### src/rtl/bram_fifo_ctrl_pkg.sv
// Shared widths and output-buffer constants for the BRAM-backed FIFO controller.
package bram_fifo_ctrl_pkg;
    localparam int ADDR_WIDTH_DEF = 11;
    localparam int DATA_WIDTH_DEF = 8;
    localparam int OBUF_DEPTH     = 3;

    localparam logic [1:0] OBUF_LAST  = 2'(OBUF_DEPTH - 1);
    localparam logic [2:0] OBUF_SLOTS = 3'(OBUF_DEPTH);

    function automatic logic [1:0] obuf_idx_inc(input logic [1:0] idx);
        return (idx == OBUF_LAST) ? 2'd0 : idx + 2'd1;
    endfunction
endpackage

### src/rtl/fifo_out_buffer.sv
// Three-entry register FIFO with first-word-fall-through head; absorbs the RAM read latency.
module fifo_out_buffer
    import bram_fifo_ctrl_pkg::*;
#(
    parameter int DATA_WIDTH = DATA_WIDTH_DEF
) (
    input  logic                  clk,
    input  logic                  reset,
    input  logic                  push,
    input  logic [DATA_WIDTH-1:0] din,
    input  logic                  pop,
    output logic [DATA_WIDTH-1:0] dout,
    output logic [1:0]            buf_count
);
    logic [DATA_WIDTH-1:0] mem_p2 [OBUF_DEPTH];
    logic [1:0]            wr_idx;
    logic [1:0]            rd_idx;
    logic                  pop_ok;

    assign pop_ok = pop && (buf_count != 2'd0);

    always_ff @(posedge clk) begin
        if (reset) begin
            wr_idx    <= 2'd0;
            rd_idx    <= 2'd0;
            buf_count <= 2'd0;
        end else begin
            if (push)
                wr_idx <= obuf_idx_inc(wr_idx);
            if (pop_ok)
                rd_idx <= obuf_idx_inc(rd_idx);
            case ({push, pop_ok})
                2'b10:   buf_count <= buf_count + 2'd1;
                2'b01:   buf_count <= buf_count - 2'd1;
                default: buf_count <= buf_count;
            endcase
        end
    end

    // Stage p2: buffered words; storage itself is never reset.
    always_ff @(posedge clk) begin
        if (push)
            mem_p2[wr_idx] <= din;
    end

    // Head is forced to zero when empty so reset and idle states read as 0.
    assign dout = (buf_count != 2'd0) ? mem_p2[rd_idx] : '0;
endmodule

### src/rtl/bram_fifo_ctrl.sv
// FIFO controller using an external dual-port BRAM as storage, presenting a FWFT output stream.
module bram_fifo_ctrl
    import bram_fifo_ctrl_pkg::*;
#(
    parameter int ADDR_WIDTH = ADDR_WIDTH_DEF,
    parameter int DATA_WIDTH = DATA_WIDTH_DEF
) (
    input  logic                  clk,
    input  logic                  reset,
    input  logic [DATA_WIDTH-1:0] in_data,
    input  logic                  in_valid,
    output logic                  in_ready,
    output logic [DATA_WIDTH-1:0] out_data,
    output logic                  out_valid,
    input  logic                  out_ready,
    output logic [ADDR_WIDTH:0]   count,
    output logic                  ram_we,
    output logic [ADDR_WIDTH-1:0] ram_a,
    output logic [DATA_WIDTH-1:0] ram_di,
    output logic [ADDR_WIDTH-1:0] ram_dpra,
    input  logic [DATA_WIDTH-1:0] ram_dpo
);
    localparam logic [ADDR_WIDTH:0] FULL = {1'b1, {ADDR_WIDTH{1'b0}}};

    logic [ADDR_WIDTH-1:0] wr_ptr;
    logic [ADDR_WIDTH-1:0] rd_ptr;
    logic [ADDR_WIDTH:0]   ram_count;
    logic                  dpo_vld_p1;
    logic [1:0]            buf_count;
    logic [2:0]            credit;
    logic                  push;
    logic                  pop;
    logic                  rd_issue;

    assign in_ready = !reset && (count != FULL);
    assign push     = in_valid && in_ready;
    assign pop      = out_valid && out_ready;

    assign ram_we   = push;
    assign ram_a    = wr_ptr;
    assign ram_di   = in_data;
    assign ram_dpra = rd_ptr;

    // Stage p0: issue a read only when the buffer can take every word already in flight.
    assign credit   = {1'b0, buf_count} + {2'b00, dpo_vld_p1};
    assign rd_issue = (ram_count != '0) && (credit < OBUF_SLOTS);

    always_ff @(posedge clk) begin
        if (reset) begin
            wr_ptr     <= '0;
            rd_ptr     <= '0;
            ram_count  <= '0;
            count      <= '0;
            dpo_vld_p1 <= 1'b0;
        end else begin
            if (push)
                wr_ptr <= wr_ptr + 1'b1;
            if (rd_issue)
                rd_ptr <= rd_ptr + 1'b1;
            case ({push, rd_issue})
                2'b10:   ram_count <= ram_count + 1'b1;
                2'b01:   ram_count <= ram_count - 1'b1;
                default: ram_count <= ram_count;
            endcase
            case ({push, pop})
                2'b10:   count <= count + 1'b1;
                2'b01:   count <= count - 1'b1;
                default: count <= count;
            endcase
            dpo_vld_p1 <= rd_issue;
        end
    end

    // Stage p1 -> p2: the RAM's registered read word enters the output buffer.
    fifo_out_buffer #(
        .DATA_WIDTH (DATA_WIDTH)
    ) u_out_buffer (
        .clk       (clk),
        .reset     (reset),
        .push      (dpo_vld_p1),
        .din       (ram_dpo),
        .pop       (pop),
        .dout      (out_data),
        .buf_count (buf_count)
    );

    assign out_valid = (buf_count != 2'd0);
endmodule

### config.mk
export PLATFORM = ihp-sg13g2
export DESIGN_NAME = bram_fifo_ctrl
export DESIGN_NICKNAME = d
export VERILOG_FILES = /design/src/rtl/bram_fifo_ctrl_pkg.sv /design/src/rtl/fifo_out_buffer.sv /design/src/rtl/bram_fifo_ctrl.sv
export SDC_FILE = /design/constraint.sdc
export NUM_CORES = 1
export LEC_CHECK = 0
export ABC_AREA = 1
export BUFFER_PORTS_ARGS = -buffer_cell sg13g2_buf_2
export CAP_MARGIN = 20
export CORE_MARGIN = 25
export CORE_UTILIZATION = 52
export DETAILED_ROUTE_END_ITERATION = 10
export GPL_TIMING_DRIVEN = 0
export PLACE_DENSITY = 0.75
export SLEW_MARGIN = 20
export SYNTH_ARGS = -nofsm -noshare
export SYNTH_HDL_FRONTEND = slang
export SYNTH_SLANG_ARGS = --single-unit
### constraint.sdc
create_clock -name clk -period 2.45 [get_ports clk]
set_input_delay 0.49 -clock clk [delete_from_list [all_inputs] [get_ports clk]]
set_output_delay 0.49 -clock clk [all_outputs]
set_load 0.005 [all_outputs]
==> flow_summary.yaml, run 1 <==
outcome:
  status: "finished with violations"
  violations: "max-fanout violations"
yosys:
  yosysSeqAreaShare_pct: 48.8
  yosys_warnings: 1
  synth_top_cell_by_area: "dfrbpq_1"
  synthCells: 539
  yosys_register_bits: 79
  synth_compound_area_share_pct: 12.6
  synth-xor-area-share_pct: 5.67
  synth_area_sq_um: 7940
  synth.avg_cell_area_sq_um: 14.7
  ys_top_cells_by_area: "dfrbpq_1, o21ai_1, nand2_1"
  synth_comb_area_leader: "simple AND/OR/NAND/NOR gates"
  synth_top_area_share_pct: 48.8
  synth_simple_gate_area_share_pct: 24.7
  synth.distinct_cells: 28
  synthMuxAreaShare_pct: 0
cts:
  cts_hold_buf: 0
  clock-sinks: 79
  cts_tree: "done"
  clk_path_buf_depth: 2
  ctsResizeCount: 0
  clk_pin_slew_ns: 0.03
  clock-root-buffer: "buf_4"
  post-cts-setup-buffers: 0
  cts_made_buffers: 17
  htree_levels: 4
  clk_latency_ns: 0.33
timing:
  setup_viol: 0
  hold_violations: 0
  post-route-min-period_ns: 2.24
  drv_fanout: 1
  tns_ns: 0
  rsz0062_at_grt: "no"
  drv_slew: 0
  worst_slack_ns: 0.208
  worst_pin_slew_ns: 0.223
  fmax_mhz: 446
  skew_ns: 0.00309
  relSlewSlack_pct: 91.1
  period_share_pct: 91.5
die:
  placementRows: 32
  n_tap_cell: 0
  io_pins: 73
  die_area_sq_um: 30100
  die_height_um: 174
  core_sq_um: 14900
  initial_core_util_pct: 53.4
  fp.dieW_um: 174
place:
  dp_cells: 701
  post-place-ws_ns: -0.197
  place_congestion: 0.526
  io_buffers: 64
  dp_hpwl_um: 12100
detailed_routing:
  vias: 3778
  routed_wl_um: 15000
  drt_iter0_drc: 180
  wl_per_cell_um: 20.9
  drcViolationCount: 0
  antenna_left: 0
  drtPass1Iterations: 4
  viasPerCell: 5.25
critical_path:
  end_kind: "register"
  critPathKind: "in -> reg"
  crit_path_start_kind: "primary input"
  worstPathArrival_ns: 2.46
  cp_max_fo: 8
  cp.required_ns: 2.67
global_routing:
  grt_max_degree: 17
  gr-total-overflow: 0
  grt_pass1_wl_um: 24300
  antenna_found_initial: 0
  grt_usage_pct: 6.87
  grt_pass1_vias: 3761
finish:
  antenna_cells: 0
  nFillCells: 791
  seq_area_sq_um: 3870
  fin_nets: 740
  syn_to_final_growth_pct: 21.3
  final_cells: 719
  final_cell_mix: "dfrbpq_1, tiehi, nand2_1"
  multi_input_area_sq_um: 3410
  drive_gt1_share_pct: 20.0
power:
  p_per_area_nw_per_um2: 434
  leakagePower_nw: 376
  worst_ir_drop_vdd_mv: 5.71
  power_mw: 4.18
min_path:
  hold_class: "reg -> reg"
run:
  drv_cap: 0
per-stage QoR:
| stage | util [%] | hold slack, ns | instance area [sq um] |
|---|---|---|---|
| after floorplan | - | 0.266 | 8500 |
| after detailed placement | 62.1 | 0.281 | 9230 |
| after global routing | 64.8 | 0.304 | 9630 |
| final | 64.8 | 0.290 | 9630 |
| after CTS | 64.8 | 0.291 | 9630 |
| after global placement | 61.1 | 0.272 | 9080 |
power breakdown:
group / switching (mW) / internal, mW
clock network: 0.330 / 0.493
logic: 0.559 / 0.483
registers: 0.145 / 2.17
synth_stat cells:
cell      instances
nand3_1          14
nand2b_2          1
buf_1            26
a21oi_2           3
nor2_2            9
nor2_1           47
a21o_1            1
nand2b_1         14
dfrbpq_1         79
inv_1            32
nand2_1          72
xnor2_1          25
nand4_1           2
tiehi             1
buf_2             2
nor3_1           29
inv_4             2
inv_2            22
xor2_1            6
nor2b_1          24
nor4_2            1
nand2_2          16
buf_4             1
o21ai_1          69
buf_8             3
and2_1            1
a21oi_1          35
nor2b_2           2
routing by layer:
layer   share of wire [%]  vias up  wire length [um]  track usage (%)
Metal5              0.027        -                 4                0
Metal1                  -     2060                 -                -
Metal4                2.2        2               328                0
Metal3                 43       77              6450             10.4
Metal2                 55     1639              8250             17.9
critical path, stage by stage:
cell	delay, ns
buf_2	0.07
inv_4	0.03
buf_1	0.19
nand3_1	0.25
nand2_2	0.15
buf_8	0.11
buf_2	0.13
xnor2_1	0.16
nand2_2	0.08
nand2_2	0.05
nand3_1	0.10
nand2_2	0.07
nand3_1	0.09
nand2_2	0.06
nand3_1	0.11
nand3_1	0.08
nand3_1	0.11
nand2_2	0.05
nand2_2	0.04
nor2b_2	0.04
final timing paths:
path / from / end / slack, ns / cells after the start
worst max-delay path: reset / ram_count[11] / 0.21 / 20
worst min-delay path: u_out_buffer.mem_p2[2][1] / u_out_buffer.mem_p2[2][1] / 0.29 / 2
worst max register to register: count[9] / ram_count[11] / 0.27 / 20
worst min register to register: u_out_buffer.mem_p2[2][1] / u_out_buffer.mem_p2[2][1] / 0.29 / 2
state kept, by name, indices dropped and copies added, names as in the netlist, named ones only:
| name | count |
|---|---|
| u_out_buffer.mem_p2 | 24 |
| u_out_buffer.buf_count | 2 |
| count | 12 |
| ram_a | 11 |
| u_out_buffer.rd_idx | 2 |
| ram_count | 12 |
| ram_dpra | 11 |
| dpo_vld_p1 | 1 |
| u_out_buffer.wr_idx | 2 |
area by class of cell:
type / count / share of cell area, %
multi-input cells: 371 / 35.4
inverters: 56 / 3.69
repair buffers: 84 / 7.56
clock buffers: 17 / 4.07
flip-flops and latches: 79 / 40.2
tie cells: 79 / 5.95
plain buffers: 32 / 3.03
clock inverters: 1 / 0.0565
cell families after synthesis:
family / after synthesis
and+or+nand+nor: 232
AOI/OAI and AO/OA: 108
buffers and inverters: 88
DFF: 79
xor gates and xnor gates: 31
other: 1
Note: power is estimated with default switching activity, not from simulation.
==> run 2: changes to the inputs <==
--- a/config.mk
+++ b/config.mk
@@ -5,7 +5,7 @@
 export SDC_FILE = /design/constraint.sdc
 export NUM_CORES = 1
 export LEC_CHECK = 0
-export ABC_AREA = 1
+export ABC_AREA = 0
 export BUFFER_PORTS_ARGS = -buffer_cell sg13g2_buf_2
 export CAP_MARGIN = 20
 export CORE_MARGIN = 25
==> run 2 against run 1 <==
Effect of this change:
- the flow still finishes with violations (max-fanout violations)
- design area fell by 0.58%
- fmax grew 15%
- wire length rose by 0.52%
- utilization is 0.38 points lower
- total power grew 10%
- worst hold slack better by 0.029 ns
- sequential share of layout area grew 0.24 points
- global-route usage is essentially flat
- flip-flop and latch count did not move
- critical path type is now reg -> out
- largest cell class unchanged
==> flow_summary.yaml, run 2 <==
outcome:
  status: "finished with violations"
  violations: "max-fanout violations"
timing:
  fmax_mhz: 513
  tns_ns: 0
  drv_slew: 0
  post-route-min-period_ns: 1.95
  worst_slack_ns: 0.500
  period_share_pct: 79.6
  rsz0062_at_grt: "no"
  setup_viol: 0
  holdWs_ns: 0.318
  hold_violations: 0
  worst_pin_slew_ns: 0.382
  skew_ns: 0.00444
  relSlewSlack_pct: 84.8
  drv_fanout: 1
cts:
  cts_hold_buf: 0
  clock-sinks: 79
  clk_pin_slew_ns: 0.03
  ctsResizeCount: 0
  clk_path_buf_depth: 2
  clock-root-buffer: "buf_4"
  htree_levels: 4
  cts_made_buffers: 17
  cts_tree: "done"
  clk_latency_ns: 0.33
  post-cts-setup-buffers: 0
yosys:
  yosys_register_bits: 79
  synth_top_area_share_pct: 48.9
  synthCells: 463
  ys_top_cells_by_count: "dfrbpq_1, nor2_1, a21oi_1, mux2_1, nand2_1"
  synth.avg_cell_area_sq_um: 17.1
  synth.most_common_cell: "dfrbpq_1"
  ys_top_cells_by_area: "dfrbpq_1, mux2_1, nor2_1"
  synth-main-ff-cell: "dfrbpq_1"
  synth.distinct_cells: 35
  yosys_warnings: 1
  yosysSeqAreaShare_pct: 48.9
  synth_area_sq_um: 7910
  synth_top_cell_by_area: "dfrbpq_1"
finish:
  final_cell_mix: "dfrbpq_1, tiehi, buf_2"
  largest_reg_flops: 24
  fin_nets: 660
  drive_gt1_share_pct: 16.6
  reg_top3: "u_out_buffer.mem_p2 (24), count (12), ram_count (12)"
  syn_to_final_growth_pct: 21.0
  antenna_cells: 0
  top_register: "u_out_buffer.mem_p2"
  nFillCells: 759
  final_cells: 639
critical_path:
  worstPathArrival_ns: 1.46
  startpoint: "count[7]"
  end_kind: "output port"
  reg2reg_to: "ram_count[10]"
  r2r_slack_ns: 0.51
  cp.required_ns: 1.96
  r2r_cells: 10
  regToRegStartpoint: "ram_count[1]"
  endpoint: "ram_we"
  critPathKind: "reg -> out"
  cp_max_fo: 8
  crit_path_start_kind: "register"
place:
  io_buffers: 63
  place_congestion: 0.547
  post-place-ws_ns: 0.562
  dp_hpwl_um: 11900
  dp_cells: 621
die:
  die_area_sq_um: 30100
  io_pins: 73
  core_sq_um: 14900
  fp.dieW_um: 173
  initial_core_util_pct: 53.2
  die_height_um: 173
  placementRows: 32
  n_tap_cell: 0
global_routing:
  grt_usage_pct: 6.85
  gr-total-overflow: 0
  grt_pass1_vias: 3689
  antenna_found_initial: 0
  grt_max_degree: 17
  grt_pass1_wl_um: 24100
detailed_routing:
  drtPass1Iterations: 4
  drcViolationCount: 0
  routed_wl_um: 15100
  antenna_left: 0
  wl_per_cell_um: 23.7
  drt_iter0_drc: 237
  viasPerCell: 5.54
  vias: 3541
power:
  p_per_area_nw_per_um2: 482
  worst_ir_drop_vdd_mv: 5.93
  leakagePower_nw: 384
run:
  drv_cap: 0
min_path:
  hold_class: "reg -> reg"
==> run 2: per-layer routing <==
layer / vias up / GRT usage, % / routed length [um]
Metal1: 1922 / - / -
Metal4: 0 / 0 / 215
Metal2: 1571 / 17.4 / 8230
Metal3: 48 / 10.7 / 6670
Metal5: - / 0 / 0
==> run 2: cell families (layout without fill, tap and decap cells) <==
logic type | Yosys count | after routing | synth area share, %
simple gates | 206 | 206 | 24.1
flops | 79 | 79 | 48.9
compound gates | 59 | 59 | 7.29
mux | 33 | 33 | 7.57
other cells | 1 | 79 | 0.0917
buf+inv | 56 | 154 | 6.69
xor+xnor | 29 | 29 | 5.32
==> run 2: where the power goes <==
part           internal, mW  switching, mW
Sequential             2.26          0.163
Combinational         0.705          0.659
Clock                 0.492          0.336
==> run 2: worst min path at each step <==
stage,start,cells past startpoint,endpoint
5_1_grt,u_out_buffer.mem_p2[0][2],1,u_out_buffer.mem_p2[0][2]
6_report,u_out_buffer.mem_p2[2][4],1,u_out_buffer.mem_p2[2][4]
3_5_place_dp,u_out_buffer.mem_p2[1][2],1,u_out_buffer.mem_p2[1][2]
4_1_cts,u_out_buffer.mem_p2[2][4],1,u_out_buffer.mem_p2[2][4]
2_1_floorplan,ram_count[11],2,ram_count[11]
3_3_place_gp,ram_count[11],2,ram_count[11]
==> run 2: final cells by class <==
| class | instances | area, sq um | area share, % |
|---|---|---|---|
| tie cells | 79 | 573 | 5.99 |
| repair buffers | 80 | 695 | 7.26 |
| flip-flops and latches | 79 | 3870 | 40.4 |
| multi-input cells | 327 | 3510 | 36.6 |
| inverters | 12 | 67.1 | 0.701 |
| clock inverters | 1 | 5.44 | 0.0569 |
| plain buffers | 44 | 463 | 4.83 |
| clock buffers | 17 | 392 | 4.09 |
==> run 2: through the flow <==
stage | util, % | power (mW) | area [sq um]
after floorplan | - | 3.42 | 8480
after global placement | 60.9 | 3.71 | 9050
after detailed placement | 61.7 | 3.79 | 9180
after CTS | 64.4 | 4.63 | 9570
after global routing | 64.4 | 4.86 | 9570
final | 64.4 | 4.61 | 9570
==> run 2: worst max-delay path, stage by stage, from the launching register on <==
cell	delay, ns
dfrbpq_1	0.18
buf_4	0.09
or3_1	0.15
buf_2	0.09
or4_1	0.18
o21ai_1	0.09
buf_2	0.13
inv_2	0.06
buf_4	0.09
buf_2	0.08
==> run 3: changes to the inputs <==
==> constraint.sdc (replaced) <==
create_clock -name clk -period 1.93 [get_ports clk]
set_input_delay 0.386 -clock clk [delete_from_list [all_inputs] [get_ports clk]]
set_output_delay 0.386 -clock clk [all_outputs]
set_load 0.005 [all_outputs]
==> run 3 against run 2 <==
Effect of this change:
- the flow still finishes with violations (max-fanout violations)
- die area is the same
- clock skew grew 0.00055 ns
- worst hold slack lost 0.050 ns
- combinational power grew 28%
- largest power group unchanged
- critical endpoint is now ram_count[2]
- clock power grew 27%
- cell count grew 0.63%
- count of clock-buffer cells in the layout is the same
==> flow_summary.yaml, run 3 (synthesis results as in run 2) <==
die:
  fp.dieW_um: 173
  placementRows: 32
  n_tap_cell: 0
  initial_core_util_pct: 53.2
  io_pins: 73
  die_height_um: 173
  core_sq_um: 14900
  die_area_sq_um: 30100
critical_path:
  cp_slowest_cell: "a221oi_1"
  cp_cell_sequence: "buf_16, buf_2, nor4_2, nand4_1, a221oi_1, buf_4, buf_2, nand3_1, a21o_1, a21oi_1"
  cp_max_fo: 8
  regToRegStartpoint: "ram_count[1]"
  reg2reg_to: "ram_count[2]"
  worstPathArrival_ns: 2.02
  r2r_slack_ns: 0.10
  critPathKind: "reg -> reg"
  cp.required_ns: 2.12
  end_kind: "register"
  crit_path_start_kind: "register"
  r2r_cells: 10
  cpMostUsedCell: "buf_2"
  slowest_delay_ns: 0.27
finish:
  antenna_cells: 0
  drive_gt1_share_pct: 16.8
  largest_reg_flops: 24
  nFillCells: 756
  postLayoutCoreUtil_pct: 64.6
  reg_top3: "u_out_buffer.mem_p2 (24), count (12), ram_count (12)"
  design_area_sq_um: 9610
  syn_to_final_growth_pct: 21.4
  final_cell_mix: "dfrbpq_1, tiehi, buf_2"
  fin_nets: 664
  top_register: "u_out_buffer.mem_p2"
min_path:
  min_to: "u_out_buffer.mem_p2[1][6]"
  min-delay-start: "ram_dpo[6]"
  hold-path-cell-count: 2
  hold_class: "in -> reg"
outcome:
  violations: "max-fanout violations"
  status: "finished with violations"
global_routing:
  grt_pass1_vias: 3689
  grt_usage_pct: 6.85
  gr-total-overflow: 0
  grt_max_degree: 17
  antenna_found_initial: 0
  grt_pass1_wl_um: 24100
cts:
  cts_made_buffers: 17
  clock-root-buffer: "buf_4"
  clk_path_buf_depth: 2
  clk_pin_slew_ns: 0.03
  clock-sinks: 79
  cts_tree: "done"
  clk_latency_ns: 0.33
  htree_levels: 4
detailed_routing:
  drcViolationCount: 0
  antenna_left: 0
  vias: 3586
  drtPass1Iterations: 4
  drt_iter0_drc: 233
  viasPerCell: 5.58
  wl_per_cell_um: 23.6
  routed_wl_um: 15200
timing:
  worst_slack_ns: 0.101
  tns_ns: 0
  rsz0062_at_grt: "no"
  drv_slew: 0
  relSlewSlack_pct: 84.9
  post-route-min-period_ns: 1.83
  worst_pin_slew_ns: 0.378
  setup_viol: 0
  period_share_pct: 94.8
  drv_fanout: 1
  hold_violations: 0
  fmax_mhz: 547
  skew_ns: 0.00499
power:
  worst_ir_drop_vdd_mv: 7.52
  leakagePower_nw: 382
  p_per_area_nw_per_um2: 610
place:
  place_congestion: 0.547
  post-place-ws_ns: 0.0421
  placed_area_sq_um: 9180
  io_buffers: 63
  dp_hpwl_um: 11900
run:
  drv_cap: 0
## run 3: changes by cell type in the layout (fill, tap and decap cells not counted), sizes merged
cell	change
buf	+4
## run 3: area by class of cell
type / count / area (sq um) / area share [%]
Sequential cell: 79 / 3870 / 40.3
Multi-Input combinational cell: 327 / 3510 / 36.5
Timing Repair Buffer: 84 / 728 / 7.57
Tie cell: 79 / 573 / 5.97
Buffer: 44 / 463 / 4.82
Clock buffer: 17 / 392 / 4.08
Inverter: 12 / 67.1 / 0.699
Clock inverter: 1 / 5.44 / 0.0567
## run 3: routing by layer
| metal | track usage (%) | wire length, um | vias to the layer above | share of wire (%) |
|---|---|---|---|---|
| Metal5 | 0 | 0 | - | 0 |
| Metal1 | - | - | 1933 | - |
| Metal4 | 0 | 288 | 0 | 1.9 |
| Metal2 | 17.4 | 8160 | 1595 | 54 |
| Metal3 | 10.7 | 6740 | 58 | 44 |
## run 3: through the flow
stage	total power [mW]	instances	hold slack [ns]
global route	6.17	643	0.241
global placement	4.71	604	0.298
finish	5.86	643	0.268
detailed placement	4.81	621	0.312
CTS	5.88	639	0.255
floorplan	4.35	541	0.287
## run 3: how the worst max path moves through the flow
stage | startpoint | to | slack [ns] | cells after the start
global route | count[0] | ram_we | 0.005 | 9
global placement | ram_count[1] | ram_count[6] | 0.31 | 8
detailed placement | ram_count[1] | ram_count[9] | 0.04 | 10
floorplan | ram_count[1] | ram_count[6] | 0.52 | 8
finish | ram_count[1] | ram_count[2] | 0.10 | 10
CTS | ram_count[1] | ram_count[10] | 0.02 | 10
## run 3: where the power goes
group	total [mW]	switching (mW)	internal [mW]
clock	1.05	0.426	0.625
combinational	1.74	0.840	0.900
sequential	3.07	0.204	2.87
## run 3: repair_timing
| action | CTS | global route |
|---|---|---|
| setup endpoints to repair | 0 | 5 |
| hold buffers | 0 | 0 |
| setup buffers | 0 | 4 |
| gates resized for setup | 0 | 2 |
## run 3: critical path, delay by kind of cell (launching register included)
family,cells,cell delay [ns]
flip-flops,1,0.20
AO/OA/AOI/OAI,3,0.51
buffers and inverters,4,0.48
AND/OR/NAND/NOR,3,0.51
